`src/rtl/frame_sync_ctrl.sv`:
```
// Frame alignment controller: hunts for the FAS pair, confirms lock and forwards whole frames to the demapper.
// Optional CRC error counter is built only when FRAME_SYNC_CRC_CNT_EN is defined.
module frame_sync_ctrl #(
    parameter int         ROWS       = 4,
    parameter int         COLS       = 1024,
    parameter logic [7:0] FAS0       = 8'hF6,
    parameter logic [7:0] FAS1       = 8'h28,
    parameter int         LOCK_CNT   = 2,
    parameter int         UNLOCK_CNT = 4
) (
    input  logic        i_clk,
    input  logic        i_rst,
    input  logic [7:0]  i_frame_data,
    input  logic        i_frame_data_valid,
    input  logic        i_crc_err,
    input  logic        i_cnt_clr,
    output logic [7:0]  o_frame_data,
    output logic        o_frame_data_valid,
    output logic        o_frame_data_fas,
    output logic        o_locked,
    output logic [1:0]  o_state,
    output logic        o_lof,
    output logic [15:0] o_crc_err_cnt
);
    // state   | meaning
    // HUNT    | searching for FAS0 followed by FAS1 at any byte offset
    // PRESYNC | candidate alignment, counting consecutive good FAS frames
    // SYNC    | locked, counting consecutive FAS misses
    localparam int               FRAME_LEN = ROWS * COLS;
    localparam int               POS_W     = $clog2(FRAME_LEN);
    localparam logic [POS_W-1:0] POS_LAST  = POS_W'(FRAME_LEN - 1);
    localparam logic [7:0]       LOCK_L    = 8'(LOCK_CNT);
    localparam logic [7:0]       UNLOCK_L  = 8'(UNLOCK_CNT);

    typedef enum logic [1:0] {
        HUNT    = 2'd0,
        PRESYNC = 2'd1,
        SYNC    = 2'd2
    } state_t;

    state_t           state, state_nxt;
    logic [POS_W-1:0] pos, pos_nxt;
    logic [7:0]       good_cnt, good_nxt;
    logic [7:0]       miss_cnt, miss_nxt;
    logic [7:0]       prev, prev_nxt;
    logic             fas0_ok, fas0_ok_nxt;
    logic             fwd, fwd_nxt;
    logic [7:0]       data_q, data_nxt;
    logic             valid_q, valid_nxt;
    logic             fas_q, fas_nxt;
    logic             lof_q, lof_nxt;
    logic             fwd_now;
    logic             frame_ok;

    always_ff @(posedge i_clk) begin
        if (i_rst) begin
            state    <= HUNT;
            pos      <= '0;
            good_cnt <= '0;
            miss_cnt <= '0;
            prev     <= '0;
            fas0_ok  <= 1'b0;
            fwd      <= 1'b0;
            data_q   <= '0;
            valid_q  <= 1'b0;
            fas_q    <= 1'b0;
            lof_q    <= 1'b0;
        end else begin
            state    <= state_nxt;
            pos      <= pos_nxt;
            good_cnt <= good_nxt;
            miss_cnt <= miss_nxt;
            prev     <= prev_nxt;
            fas0_ok  <= fas0_ok_nxt;
            fwd      <= fwd_nxt;
            data_q   <= data_nxt;
            valid_q  <= valid_nxt;
            fas_q    <= fas_nxt;
            lof_q    <= lof_nxt;
        end
    end

    always_comb begin
        state_nxt   = state;
        pos_nxt     = pos;
        good_nxt    = good_cnt;
        miss_nxt    = miss_cnt;
        prev_nxt    = prev;
        fas0_ok_nxt = fas0_ok;
        fwd_nxt     = fwd;
        data_nxt    = data_q;
        valid_nxt   = 1'b0;
        fas_nxt     = 1'b0;
        lof_nxt     = 1'b0;
        fwd_now     = 1'b0;
        frame_ok    = 1'b0;
        if (i_frame_data_valid) begin
            prev_nxt = i_frame_data;
            pos_nxt  = (pos == POS_LAST) ? '0 : pos + POS_W'(1);
            fwd_now  = fwd || (state == SYNC && pos == '0);
            frame_ok = fas0_ok && (i_frame_data == FAS1);
            if (fwd_now) begin
                data_nxt  = i_frame_data;
                valid_nxt = 1'b1;
                fas_nxt   = (pos == '0);
            end
            if (state != HUNT && pos == '0) begin
                fas0_ok_nxt = (i_frame_data == FAS0);
            end
            unique case (state)
                HUNT: begin
                    if (prev == FAS0 && i_frame_data == FAS1) begin
                        pos_nxt  = POS_W'(2);
                        good_nxt = 8'd1;
                        if (LOCK_CNT == 1) state_nxt = SYNC;
                        else               state_nxt = PRESYNC;
                    end
                end
                PRESYNC: begin
                    if (pos == POS_W'(1)) begin
                        if (frame_ok) begin
                            good_nxt = good_cnt + 8'd1;
                            if (good_nxt >= LOCK_L) state_nxt = SYNC;
                        end else begin
                            good_nxt  = '0;
                            state_nxt = HUNT;
                        end
                    end
                end
                SYNC: begin
                    if (pos == POS_W'(1)) begin
                        if (frame_ok) begin
                            miss_nxt = '0;
                        end else begin
                            miss_nxt = miss_cnt + 8'd1;
                            if (miss_nxt >= UNLOCK_L) begin
                                state_nxt = HUNT;
                                lof_nxt   = 1'b1;
                                miss_nxt  = '0;
                                good_nxt  = '0;
                            end
                        end
                    end
                end
                default: state_nxt = HUNT;
            endcase
            // the deciding byte of a loss of lock is still forwarded above; only later bytes are cut
            if (fwd_now) fwd_nxt = 1'b1;
            if (state == SYNC && state_nxt != SYNC) fwd_nxt = 1'b0;
        end
    end

    assign o_frame_data       = data_q;
    assign o_frame_data_valid = valid_q;
    assign o_frame_data_fas   = fas_q;
    assign o_lof              = lof_q;
    assign o_state            = state;
    assign o_locked           = (state == SYNC);

`ifdef FRAME_SYNC_CRC_CNT_EN
    logic [15:0] crc_cnt;

    always_ff @(posedge i_clk) begin
        if (i_rst || i_cnt_clr) begin
            crc_cnt <= '0;
        end else if (i_crc_err && fwd && crc_cnt != 16'hFFFF) begin
            crc_cnt <= crc_cnt + 16'd1;
        end
    end

    assign o_crc_err_cnt = crc_cnt;
`else
    logic unused_crc;
    assign unused_crc    = i_crc_err ^ i_cnt_clr;
    assign o_crc_err_cnt = 16'h0000;
`endif
endmodule

```
`config.mk`:
```
export PLATFORM = ihp-sg13g2
export DESIGN_NAME = frame_sync_ctrl
export DESIGN_NICKNAME = d
export VERILOG_FILES = /design/src/rtl/frame_sync_ctrl.sv
export SDC_FILE = /design/constraint.sdc
export NUM_CORES = 1
export LEC_CHECK = 0
export BUFFER_PORTS_ARGS = -buffer_cell sg13g2_buf_2
export CORE_AREA = 18 18 129 132
export DETAILED_ROUTE_END_ITERATION = 6
export DIE_AREA = 0 0 147 150
export GPL_ROUTABILITY_DRIVEN = 0
export PLACE_DENSITY = 0.66
export RECOVER_POWER = 50
export SYNTH_ARGS = -nofsm -noshare
export SYNTH_HDL_FRONTEND = slang
export SYNTH_SLANG_ARGS = --single-unit
```
`constraint.sdc`:
```
create_clock -name i_clk -period 1.05 [get_ports i_clk]
set_input_delay 0.21 -clock i_clk [delete_from_list [all_inputs] [get_ports i_clk]]
set_output_delay 0.21 -clock i_clk [all_outputs]
set_load 0.02 [all_outputs]
```
Word level (Yosys, flattened, before mapping)
Index checks and enable logic that the tools add are counted.
{"block": "totals", "ff_bits": 51}
{"block": "classes", "addsub": 3, "n_lt_le_gt_ge": 2, "n_eq_ne": 13, "muxes": 25, "bitwise_logic": 4, "reduce_logical": 19}
{"cell": "8-bit 2-to-1 mux", "n": 8}
{"cell": "12-bit 2-to-1 mux", "n": 3}
{"cell": "8-bit case mux with 3 select lines", "n": 1}
{"cell": "8-bit by 1-bit adder with 8-bit output, second input constant", "n": 2}
{"cell": "8-bit == test, second input constant", "n": 2}
{"cell": "2-bit 2-to-1 mux", "n": 8}
{"cell": "12-bit by 1-bit adder with 12-bit output, second input constant", "n": 1}
{"cell": "12-bit by 1-bit == test with 1-bit output, second input constant", "n": 1}
{"cell": "12-bit == test, second input constant", "n": 1}
{"cell": "12-bit logical NOT", "n": 1}
{"cell": "8-bit by 6-bit == test with 1-bit output, second input constant", "n": 1}
{"cell": "8-bit by 2-bit greater-or-equal comparator with 1-bit output, second input constant", "n": 1}
{"cell": "8-bit by 3-bit greater-or-equal comparator with 1-bit output, second input constant", "n": 1}
{"cell": "2-bit inequality test, second input constant", "n": 4}
{"cell": "7-bit AND reduction", "n": 1}
{"cell": "2-bit case mux with 3 select lines", "n": 1}
{"cell": "2-bit AND reduction", "n": 3}
{"cell": "1-bit logical AND", "n": 5}
{"cell": "5-bit OR reduction", "n": 1}
{"cell": "1-bit 2-to-1 mux", "n": 4}
{"cell": "2-bit by 1-bit inequality test with 1-bit output, second input constant", "n": 2}
{"cell": "1-bit inverter", "n": 4}
{"cell": "2-bit nonzero test", "n": 2}
{"cell": "3-bit AND reduction", "n": 1}
{"cell": "other kinds (7)", "n": 7}

Longest topological paths before layout
Gate-level depths: netlist (run 1).
{"block": "logic_depth", "depth_word": 11, "ltp_mapped": 7}

Least setup slack after synthesis (run 1)
No wires, ideal clock.
{"block": "synth_path", "path_type": "in2reg", "from": "input port i_frame_data[5]", "to": "register good_cnt[4]", "arrival_time_ns": 1.011, "t_required_ns": 0.928, "setup_slack_ns": -0.083, "cell_stages": 7, "cell_sequence": "nor2b_2 nand4_1 buf_4 nor4_2 or3_1 buf_8 o21ai_1"}
{"block": "synth_via", "elab_chain_len": 5, "elab_cells_between_ends": 9, "cone_classes": "eq/ne (3); mux (3); reduce/logical (3)"}
{"element": "start, declared", "line": "13", "text": "input logic [7:0] i_frame_data,"}
{"element": "8-bit by 6-bit == test with 1-bit output (*)", "line": "101, 112"}
{"element": "1-bit logical AND", "line": "101", "text": "frame_ok = fas0_ok && (i_frame_data == FAS1);"}
{"element": "8-bit 2-to-1 mux", "line": "121", "text": "if (frame_ok) begin"}
{"element": "8-bit 2-to-1 mux", "line": "120", "text": "if (pos == POS_W'(1)) begin"}
{"element": "8-bit case mux with 3 select lines", "line": "110", "text": "unique case (state)"}
{"element": "end signal, assigned", "line": "71", "text": "good_cnt <= good_nxt;"}
{"element": "end, declared", "line": "43", "text": "logic [7:0] good_cnt, good_nxt;"}
Mark *: on every way between the ends. The rest lies on a longest branch, timed or not. The select of a mux whose other input is x is not followed.
A chain may end at the register's enable or synchronous reset.

Worst setup path in the final report (run 1)
{"block": "layout_path", "from": "register pos[10]", "to": "register miss_cnt[1]"}
{"block": "layout_via", "elab_chain_len": 2}
{"element": "start, declared", "line": "42", "text": "logic [POS_W-1:0] pos, pos_nxt;"}
{"element": "start signal, assigned", "line": "70", "text": "pos <= pos_nxt;"}
{"element": "12-bit by 1-bit == test with 1-bit output", "line": "131", "text": "if (pos == POS_W'(1)) begin"}
{"element": "3-bit AND reduction (no line)"}
{"element": "end signal, assigned", "line": "72", "text": "miss_cnt <= miss_nxt;"}
{"element": "end, declared", "line": "44", "text": "logic [7:0] miss_cnt, miss_nxt;"}
Every way passes these cells.

==> results of run 1 <==
-- report_power, final --
part / total, W / switching (W) / internal, W
clock: 0.000770 / 0.000403 / 0.000366
combinational: 0.000321 / 0.000189 / 0.000132
sequential: 0.00241 / 0.0000241 / 0.00238
total: 0.00350 / 0.000616 / 0.00288
-- kinds of logic (layout without fill, tap and decap cells) --
logic type | after synthesis | count (layout) | share of synthesized area [%]
AO/OA/AOI/OAI | 50 | 50 | 10.6
buffers and inverters | 46 | 154 | 8.09
AND/OR/NAND/NOR | 134 | 134 | 28.0
XOR/XNOR | 11 | 11 | 3.58
other | 2 | 61 | 0.325
flip-flops | 45 | 45 | 49.4
-- final timing paths --
kind	endpoint	slack, ps	cells past startpoint
max	miss_cnt[1]	-160	7
min	o_frame_data[7]	240	4
max reg2reg	miss_cnt[1]	-160	7
min reg2reg	prev[7]	300	2
-- metal layers --
| metal | GRT usage (%) | vias up | share of wire [%] |
|---|---|---|---|
| Metal3 | 8.21 | 41 | 40 |
| Metal1 | - | 1275 | - |
| Metal4 | 0 | 0 | 2.5 |
| Metal2 | 15.0 | 991 | 57 |
| Metal5 | 0 | - | 0 |
-- synthesized netlist by cell type --
cell type / instances / area, um^2
buf_4: 1 / 14.5
dfrbpq_1: 45 / 2200
nor4_2: 3 / 65.3
xnor2_1: 3 / 43.5
xor2_1: 8 / 116
tiehi: 1 / 7.26
and4_1: 7 / 102
nand3_1: 11 / 99.8
a21oi_1: 30 / 272
a221oi_1: 1 / 14.5
nand2_1: 36 / 261
nor2_1: 22 / 160
buf_8: 3 / 70.8
or3_1: 1 / 12.7
nor4_1: 5 / 54.4
nor3_2: 1 / 16.3
o21ai_1: 11 / 99.8
nor3_1: 8 / 72.6
nor2b_2: 2 / 25.4
or4_1: 1 / 14.5
inv_1: 18 / 98.0
nor2b_1: 1 / 9.07
or2_1: 3 / 27.2
tielo: 1 / 7.26
nand4_1: 10 / 109
buf_2: 2 / 18.1
nand2b_1: 11 / 99.8
and2_1: 8 / 72.6
and3_1: 2 / 25.4
buf_1: 22 / 160
a22oi_1: 8 / 86.8
nand3b_1: 2 / 25.4
-- registers in the layout (all words and copies together), names as in the netlist, 2 cells and up --
name,count
prev,8
o_frame_data,8
miss_cnt,2
o_state,2
pos,12
good_cnt,8
-- area by class of cell --
type	instances	area share, %
Clock buffer	13	2.66
Clock inverter	3	0.272
Inverter	18	1.73
Multi-Input combinational cell	195	33.4
Sequential cell	45	36.9
Tie cell	61	7.39
Timing Repair Buffer	120	17.7
-- worst max-delay path: cells and delay by family, from the launching register on --
kind	cells	cell delay [ps]
DFF	1	200
AOI/OAI and AO/OA	2	230
and+or+nand+nor	3	470
buffers and inverters	2	180
-- through the flow --
step	utilization, %	cells	hold slack (ps)	area [um^2]	setup WS, ps
after floorplan	-	347	278	4900	-44.8
final	49.5	455	236	5990	-156
after global routing	49.5	455	235	5990	-266
after detailed placement	45.3	419	296	5480	-213
after global placement	45.3	419	293	5480	-181
after CTS	48.0	448	234	5810	-143
-- repair_timing --
item | in CTS | in global routing
cloned | 0 | 0
setup endpoints to repair | 36 | 38
setup buffers | 13 | 8
resized for setup | 15 | 27
pin swaps | 28 | 11
==> run metrics, run 1 <==
CTS clk-pin slew, worst paths=50 ps; outcome=finished with violations; initial antenna violation count=0; row count=29; Peak VDD IR=0.00726 V; Metal3 wire length=3540 um; Avg Cell Area, Syn=15.5 um^2; worst hold path startpoint=i_frame_data[7]; worst slew pin tran=208 ps; Gate Count Post-Synth=288; IO Count=43; Post-DRT Antenna Nets=0; minimum clock period=1210 ps; Area growth, synth to finish=34.2%; worst skew pair latency=240 ps; PD cells=584 nW/um^2; hold buffers post-CTS=0; Iteration-0 DRC Markers=131; max-fanout violation count=0; # Taps=0; crit share post-route=115%; H-tree levels=3; violated checks=setup timing; final setup vio count=25; first-pass GRT wire length=13700 um; setup TNS=-2500 ps; yosys warns=1; global-route usage over all layers=5.57%; number of global-route vias before repair=2285; Die W=147 um; Crit-path slowest cell=dfrbpq_2; hpwl dp=6750 um; largest net degree at the start of global routing=9; share of the yosys chip area belonging to registers=49.4%; RSZ-0062 raised after global routing=yes; commonest non-fill, non-tap cell in the layout=buf_1; Max-Cap Viols=0; fmax=829 MHz; clock buffer depth=2; Crit path required time=1160 ps; die area=22100 um^2; synthesized cell area=4470 um^2; # clock sinks=45; r2r startpoint=pos[10]; CTS tree=built; via count=2307; final net count=463; footprint of the multi-input gates=2000 um^2; initial core utilization=36.9%; Inserted Clock Buffers=9; routed len/inst=19.4 um; Die Y=150 um; Synth cell types=32; CP peak stage delay=200 ps; Metal4 WL=222 um; DRC=0; total power=0.00350 W; gr ovfl total=0; Lkg Pwr=404 nW; commonest cells after routing, fill and taps aside=buf_1, tiehi, dfrbpq_1; number of port buffers=24; Pre-antenna DRT Iters=4; critical path type=flop to flop; CP arrival=1320 ps; DRT Metal2 WL=5060 um; critical path endpoint category=flop; Worst Hold Class=primary input to flop; CORE AREA=12100 um^2; CP Cell Sequence=buf_8 -> nor4_2 -> buf_1 -> and3_2 -> nand3_1 -> o21ai_1 -> a21oi_1; Vias/cell=5.07; final hold viol count=0; Critical Path Start Type=flop; Yosys reg bits=45; fin. max-slew vios=0; DRT Wirelength=8820 um; storage element area=2210 um^2; worst setup path start=pos[10]; Crit Path Max Fanout=4; ANT cells=0; Layout fillers=730; Rel. slew slack=91.7%; clk_skew=8.47 ps; share of layout cells above drive strength 1=18.0%; Root Driver=buf_4; smallest setup slack after layout=-156 ps
(Power assumes the default switching activity.)
==> run 2, diff against run 1 <==
--- a/config.mk
+++ b/config.mk
@@ -10,7 +10,6 @@
 export DETAILED_ROUTE_END_ITERATION = 6
 export DIE_AREA = 0 0 147 150
 export GPL_ROUTABILITY_DRIVEN = 0
-export PLACE_DENSITY = 0.66
 export RECOVER_POWER = 50
 export SYNTH_ARGS = -nofsm -noshare
 export SYNTH_HDL_FRONTEND = slang
==> run 2 against run 1 <==
The run still ends with setup timing unresolved. Combinational power hardly changed. Non-clock buffer count is 4 lower. Register-to-register slack worse by 50 ps. First-iteration DRC count is 31% higher. Die area stayed put.
==> run metrics, run 2 (synthesis gave the netlist of run 1 again) <==
first-pass GRT wire length=13600 um; power share of the clock group=22.0%; Worst Hold Class=primary input to flop; DRC=0; Lkg Pwr=405 nW; IO Count=43; fmax=793 MHz; # clock sinks=45; Inserted Clock Buffers=9; commonest cells after routing, fill and taps aside=buf_1, tiehi, dfrbpq_1; Sw Ratio=17.8%; critical path type=flop to flop; die area=22100 um^2; smallest setup slack after layout=-210 ps; Crit Path Max Fanout=8; sequential power share=68.8%; Die Y=150 um; commonest non-fill, non-tap cell in the layout=buf_1; max-fanout violation count=0; max reg flops=12; Power Internal=0.00289 W; initial core utilization=36.9%; Area growth, synth to finish=34.3%; hpwl dp=6670 um; CTS clk-pin slew, worst paths=50 ps; Peak VDD IR=0.00537 V; Pre-antenna DRT Iters=4; row count=29; DRT Wirelength=8940 um; Vias/cell=5.16; worst skew pair latency=240 ps; largest net degree at the start of global routing=9; final hold viol count=0; CORE AREA=12100 um^2; Rel. slew slack=90.2%; sw power=0.000623 W; worst slew pin tran=245 ps; global-route usage over all layers=5.54%; Die W=147 um; power share of the combinational group=9.2%; Critical Path Start Type=flop; setup TNS=-3770 ps; RSZ-0062 raised after global routing=yes; routed len/inst=19.8 um; # Taps=0; final net count=459; CTS tree=built; gr ovfl total=0; final setup vio count=32; Layout fillers=733; Largest Register=pos; share of layout cells above drive strength 1=20.4%; number of global-route vias before repair=2315; number of port buffers=24; fin util=49.6%; Iteration-0 DRC Markers=172; ANT cells=0; total power=0.00351 W; outcome=finished with violations; clock buffer depth=2; violated checks=setup timing; PD cells=585 nW/um^2; Root Driver=buf_4; H-tree levels=3; hold slack=229 ps; fin. max-slew vios=0; CP arrival=1370 ps; clk_skew=5.57 ps; hold buffers post-CTS=0; Crit path required time=1160 ps; crit share post-route=120%; initial antenna violation count=0; minimum clock period=1260 ps; via count=2327; critical path endpoint category=flop; Max-Cap Viols=0; Post-DRT Antenna Nets=0
run 2: changes by cell type in the layout (fill, tap and decap cells not counted), sizes merged:
cell / before / now
buf: 133 / 129
run 2: metal layers:
metal   wire length (um)  share of wire (%)  vias to the layer above  GRT usage [%]
Metal2              5070                 57                     1027           14.7
Metal5                 0                  0                        -              0
Metal3              3750                 42                       33           8.32
Metal1                 -                  -                     1267              -
Metal4               117                1.3                        0              0
run 2: final cells by class:
class                      instances  area (um^2)  share of cell area [%]
clock buffer                      13          160                    2.66
clock inverter                     3         16.3                   0.272
inverter                          18          103                    1.72
multi-input combinational        195         2010                    33.6
sequential                        45         2220                    37.0
tie                               61          443                    7.38
timing repair buffer             116         1040                    17.4
run 2: final timing paths:
check / cells past startpoint / slack, ps / startpoint / to
setup / recovery: 8 / -210 / pos[1] / o_frame_data[3]
hold / removal: 4 / 230 / i_frame_data[0] / o_frame_data[0]
setup reg to reg: 8 / -210 / pos[1] / o_frame_data[3]
hold reg to reg: 2 / 310 / prev[0] / prev[0]
run 2: what timing repair did:
item / CTS / global route
setup endpoints to repair: 36 / 38
setup buffers: 5 / 8
resized for setup: 18 / 35
pin swaps: 22 / 30
run 2: per-stage QoR:
stage,setup slack (ps),cell area (um^2),instances
2_1_floorplan,-44.8,4900,347
3_3_place_gp,-242,5500,422
3_5_place_dp,-241,5500,422
4_1_cts,-174,5800,443
5_1_grt,-286,6000,451
6_report,-210,6000,451
run 2: power groups by stage:
stage                     sequential, W  clock, W  combinational (W)
after floorplan                 0.00245         0           0.000176
after CTS                       0.00241  0.000810           0.000293
final                           0.00241  0.000772           0.000324
after detailed placement        0.00244         0           0.000275
after global placement          0.00244         0           0.000271
after global routing            0.00241  0.000877           0.000357
run 2: critical path: stages, from the launching register on:
cell and delay, ps:
dfrbpq_2 190, nor4_2 160, buf_1 110, nand3_1 110, o21ai_1 160, buf_4 170, buf_1 100, nand2_2 60
a21oi_2 60
==> run 3, diff against run 2 <==
--- a/config.mk
+++ b/config.mk
@@ -5,6 +5,7 @@
 export SDC_FILE = /design/constraint.sdc
 export NUM_CORES = 1
 export LEC_CHECK = 0
+export ABC_AREA = 1
 export BUFFER_PORTS_ARGS = -buffer_cell sg13g2_buf_2
 export CORE_AREA = 18 18 129 132
 export DETAILED_ROUTE_END_ITERATION = 6
==> run 3 against run 2 <==
Core utilization up 1.2 points. Clock skew up 3.6 ps. Critical path depth up 2. Hold slack worse by 45 ps. Critical endpoint is now fwd. Sequential share of layout area down 0.81 points. Die area unchanged. Via count down 1.5%. Flip-flop and latch count unchanged. Synthesized cell count up 5.6%. Combinational power up 13%. Non-clock buffer count up 14. Highest routed layer unchanged. The flow still finishes with violations (setup timing). Global-route usage about the same.
==> run metrics, run 3 <==
Metal2 usage=15.1%; CTS clk-pin slew, worst paths=50 ps; Area contributors post-synth=dfrbpq_1, nor2_1, a21oi_1; final net count=494; final hold viol count=0; footprint of the multi-input gates=1930 um^2; Synth area leader=dfrbpq_1; fin util=50.8%; max reg flops=12; H-tree levels=3; largest net degree at the start of global routing=9; path depth of the worst reg2reg path=10; Critical Path Start Type=flop; R2R setup slack=-140 ps; Crit path depth=10; number of port buffers=24; via count=2291; Metal3 usage=7.98%; Die Y=150 um; Pre-antenna DRT Iters=4; Post-DRT Antenna Nets=0; Peak VDD IR=0.00772 V; Worst Hold Class=primary input to flop; storage element area=2220 um^2; clock buffer depth=2; hold buffers post-CTS=0; Critical path buffers and inverters=0; GRT busiest layer=Metal2; Synth cell types=30; CORE AREA=12100 um^2; ANT cells=0; most frequent cell after synthesis=dfrbpq_1; Largest Register=pos; CP Cell Sequence=nand3_1 -> nor3_2 -> nand2_1 -> xnor2_1 -> nor2_2 -> nand2_2 -> nand3_1 -> nand3_1 -> nand2_1 -> nand2_1; hpwl dp=6540 um; minimum clock period=1190 ps; hold endpoint=good_cnt[0]; Lkg Pwr=399 nW; top cells by count, synth=dfrbpq_1, nor2_1, inv_1; final setup vio count=28; worst slew pin tran=171 ps; hold path depth=2; smallest setup slack after layout=-142 ps; CP arrival=1300 ps; Max-Cap Viols=0; Crit-path slowest cell=dfrbpq_2; synthesized cell area=4470 um^2; gr ovfl total=0; die area=22100 um^2; # clock sinks=45; clk_skew=9.21 ps; worst slack at placement=-202 ps; total power=0.00354 W; CP peak stage delay=210 ps; Die W=147 um; DRT Wirelength=8450 um; outcome=finished with violations; crit share post-route=114%; yosys warns=1; global-route usage over all layers=5.52%; fmax=839 MHz; r2r startpoint=good_cnt[0]; Layout fillers=722; Gate Count Post-Synth=304; Avg Cell Area, Syn=14.7 um^2; RSZ-0062 raised after global routing=yes; grt Metal4 use=0%; routed len/inst=17.4 um; FF-to-FF End=fwd; Largest delay share family, worst path=simple AND/OR/NAND/NOR gates; worst hold path startpoint=i_rst; Yosys reg bits=45; worst skew pair latency=230 ps; Inserted Clock Buffers=9; Post-synth top flop=dfrbpq_1; DRC=0; fin. max-slew vios=0; Crit path required time=1160 ps; initial antenna violation count=0; IO Count=43; max-fanout violation count=0; Area growth, synth to finish=37.5%; Crit Path Max Fanout=4; commonest cells after routing, fill and taps aside=buf_1, tiehi, dfrbpq_1; commonest non-fill, non-tap cell in the layout=buf_1; violated checks=setup timing; # Taps=0; number of global-route vias before repair=2389; first-pass GRT wire length=13800 um; share of layout cells above drive strength 1=24.3%; Root Driver=buf_4; critical path endpoint category=flop; Rel. slew slack=93.2%; CTS tree=built; Iteration-0 DRC Markers=113; share of the yosys chip area belonging to registers=49.3%; initial core utilization=36.9%; row count=29; critical path type=flop to flop; Vias/cell=4.72; Synth top area share=49.3%; PD cells=576 nW/um^2
==> run 3: cell count changes in the layout (fill, tap and decap cells not counted), sizes merged, moves of 7 or more <==
cell / delta
nor2: +29
inv: +25
nor3: +20
buf: +13
nand2: -10
nand2b: -10
o21ai: +10
a22oi: -8
and2: -7
and4: -7
nand4: -7
xor2: -7
==> run 3: worst max-delay path by stage <==
| stage | startpoint | end | slack (ps) |
|---|---|---|---|
| 5_1_grt | good_cnt[0] | o_state[0] | -320 |
| 6_report | good_cnt[0] | fwd | -140 |
| 4_1_cts | good_cnt[0] | fwd | -180 |
| 3_5_place_dp | i_frame_data[4] | good_cnt[0] | -200 |
| 2_1_floorplan | i_frame_data[4] | good_cnt[0] | -40 |
| 3_3_place_gp | i_frame_data[4] | pos[3] | -180 |
==> run 3: where the power goes <==
part / switching (W) / internal (W)
Combinational: 0.000219 / 0.000147
Sequential: 0.0000247 / 0.00240
Clock: 0.000392 / 0.000356
Total: 0.000636 / 0.00290
==> run 3: cells by family (layout without fill, tap and decap cells) <==
logic type | Yosys count | in the layout | synth area share [%]
AO/OA/AOI/OAI | 50 | 50 | 10.5
XOR/XNOR | 7 | 7 | 2.27
buffers and inverters | 66 | 188 | 9.74
flip-flops | 45 | 45 | 49.3
other | 2 | 61 | 0.325
AND/OR/NAND/NOR | 134 | 134 | 27.9
==> run 3: what timing repair did <==
item,4_1_cts,5_1_grt
setup buffers,13,5
gates resized for setup,24,18
endpoints found under the setup margin,33,38
pin swaps,19,15
==> run 3: layout make-up <==
type	instances	area share, %
Multi-Input combinational cell	191	31.4
Tie cell	61	7.20
Timing Repair Buffer	130	18.0
Clock inverter	3	0.266
Sequential cell	45	36.2
Clock buffer	12	2.48
Inverter	43	4.58
==> run 3: metal layers <==
metal	up-vias	routed length, um	share of wire (%)
Metal3	22	3210	38
Metal1	1305	-	-
Metal2	964	5130	61
Metal4	0	115	1.4
Metal5	-	0	0
==> run 3: per-stage QoR <==
stage,cells,setup TNS (ps),hold slack (ps),cell area [um^2]
floorplan,363,-280,266,4930
global placement,455,-3690,283,5680
detailed placement,455,-4330,295,5680
CTS,482,-2440,171,6060
global route,485,-6540,166,6150
finish,485,-2480,184,6150
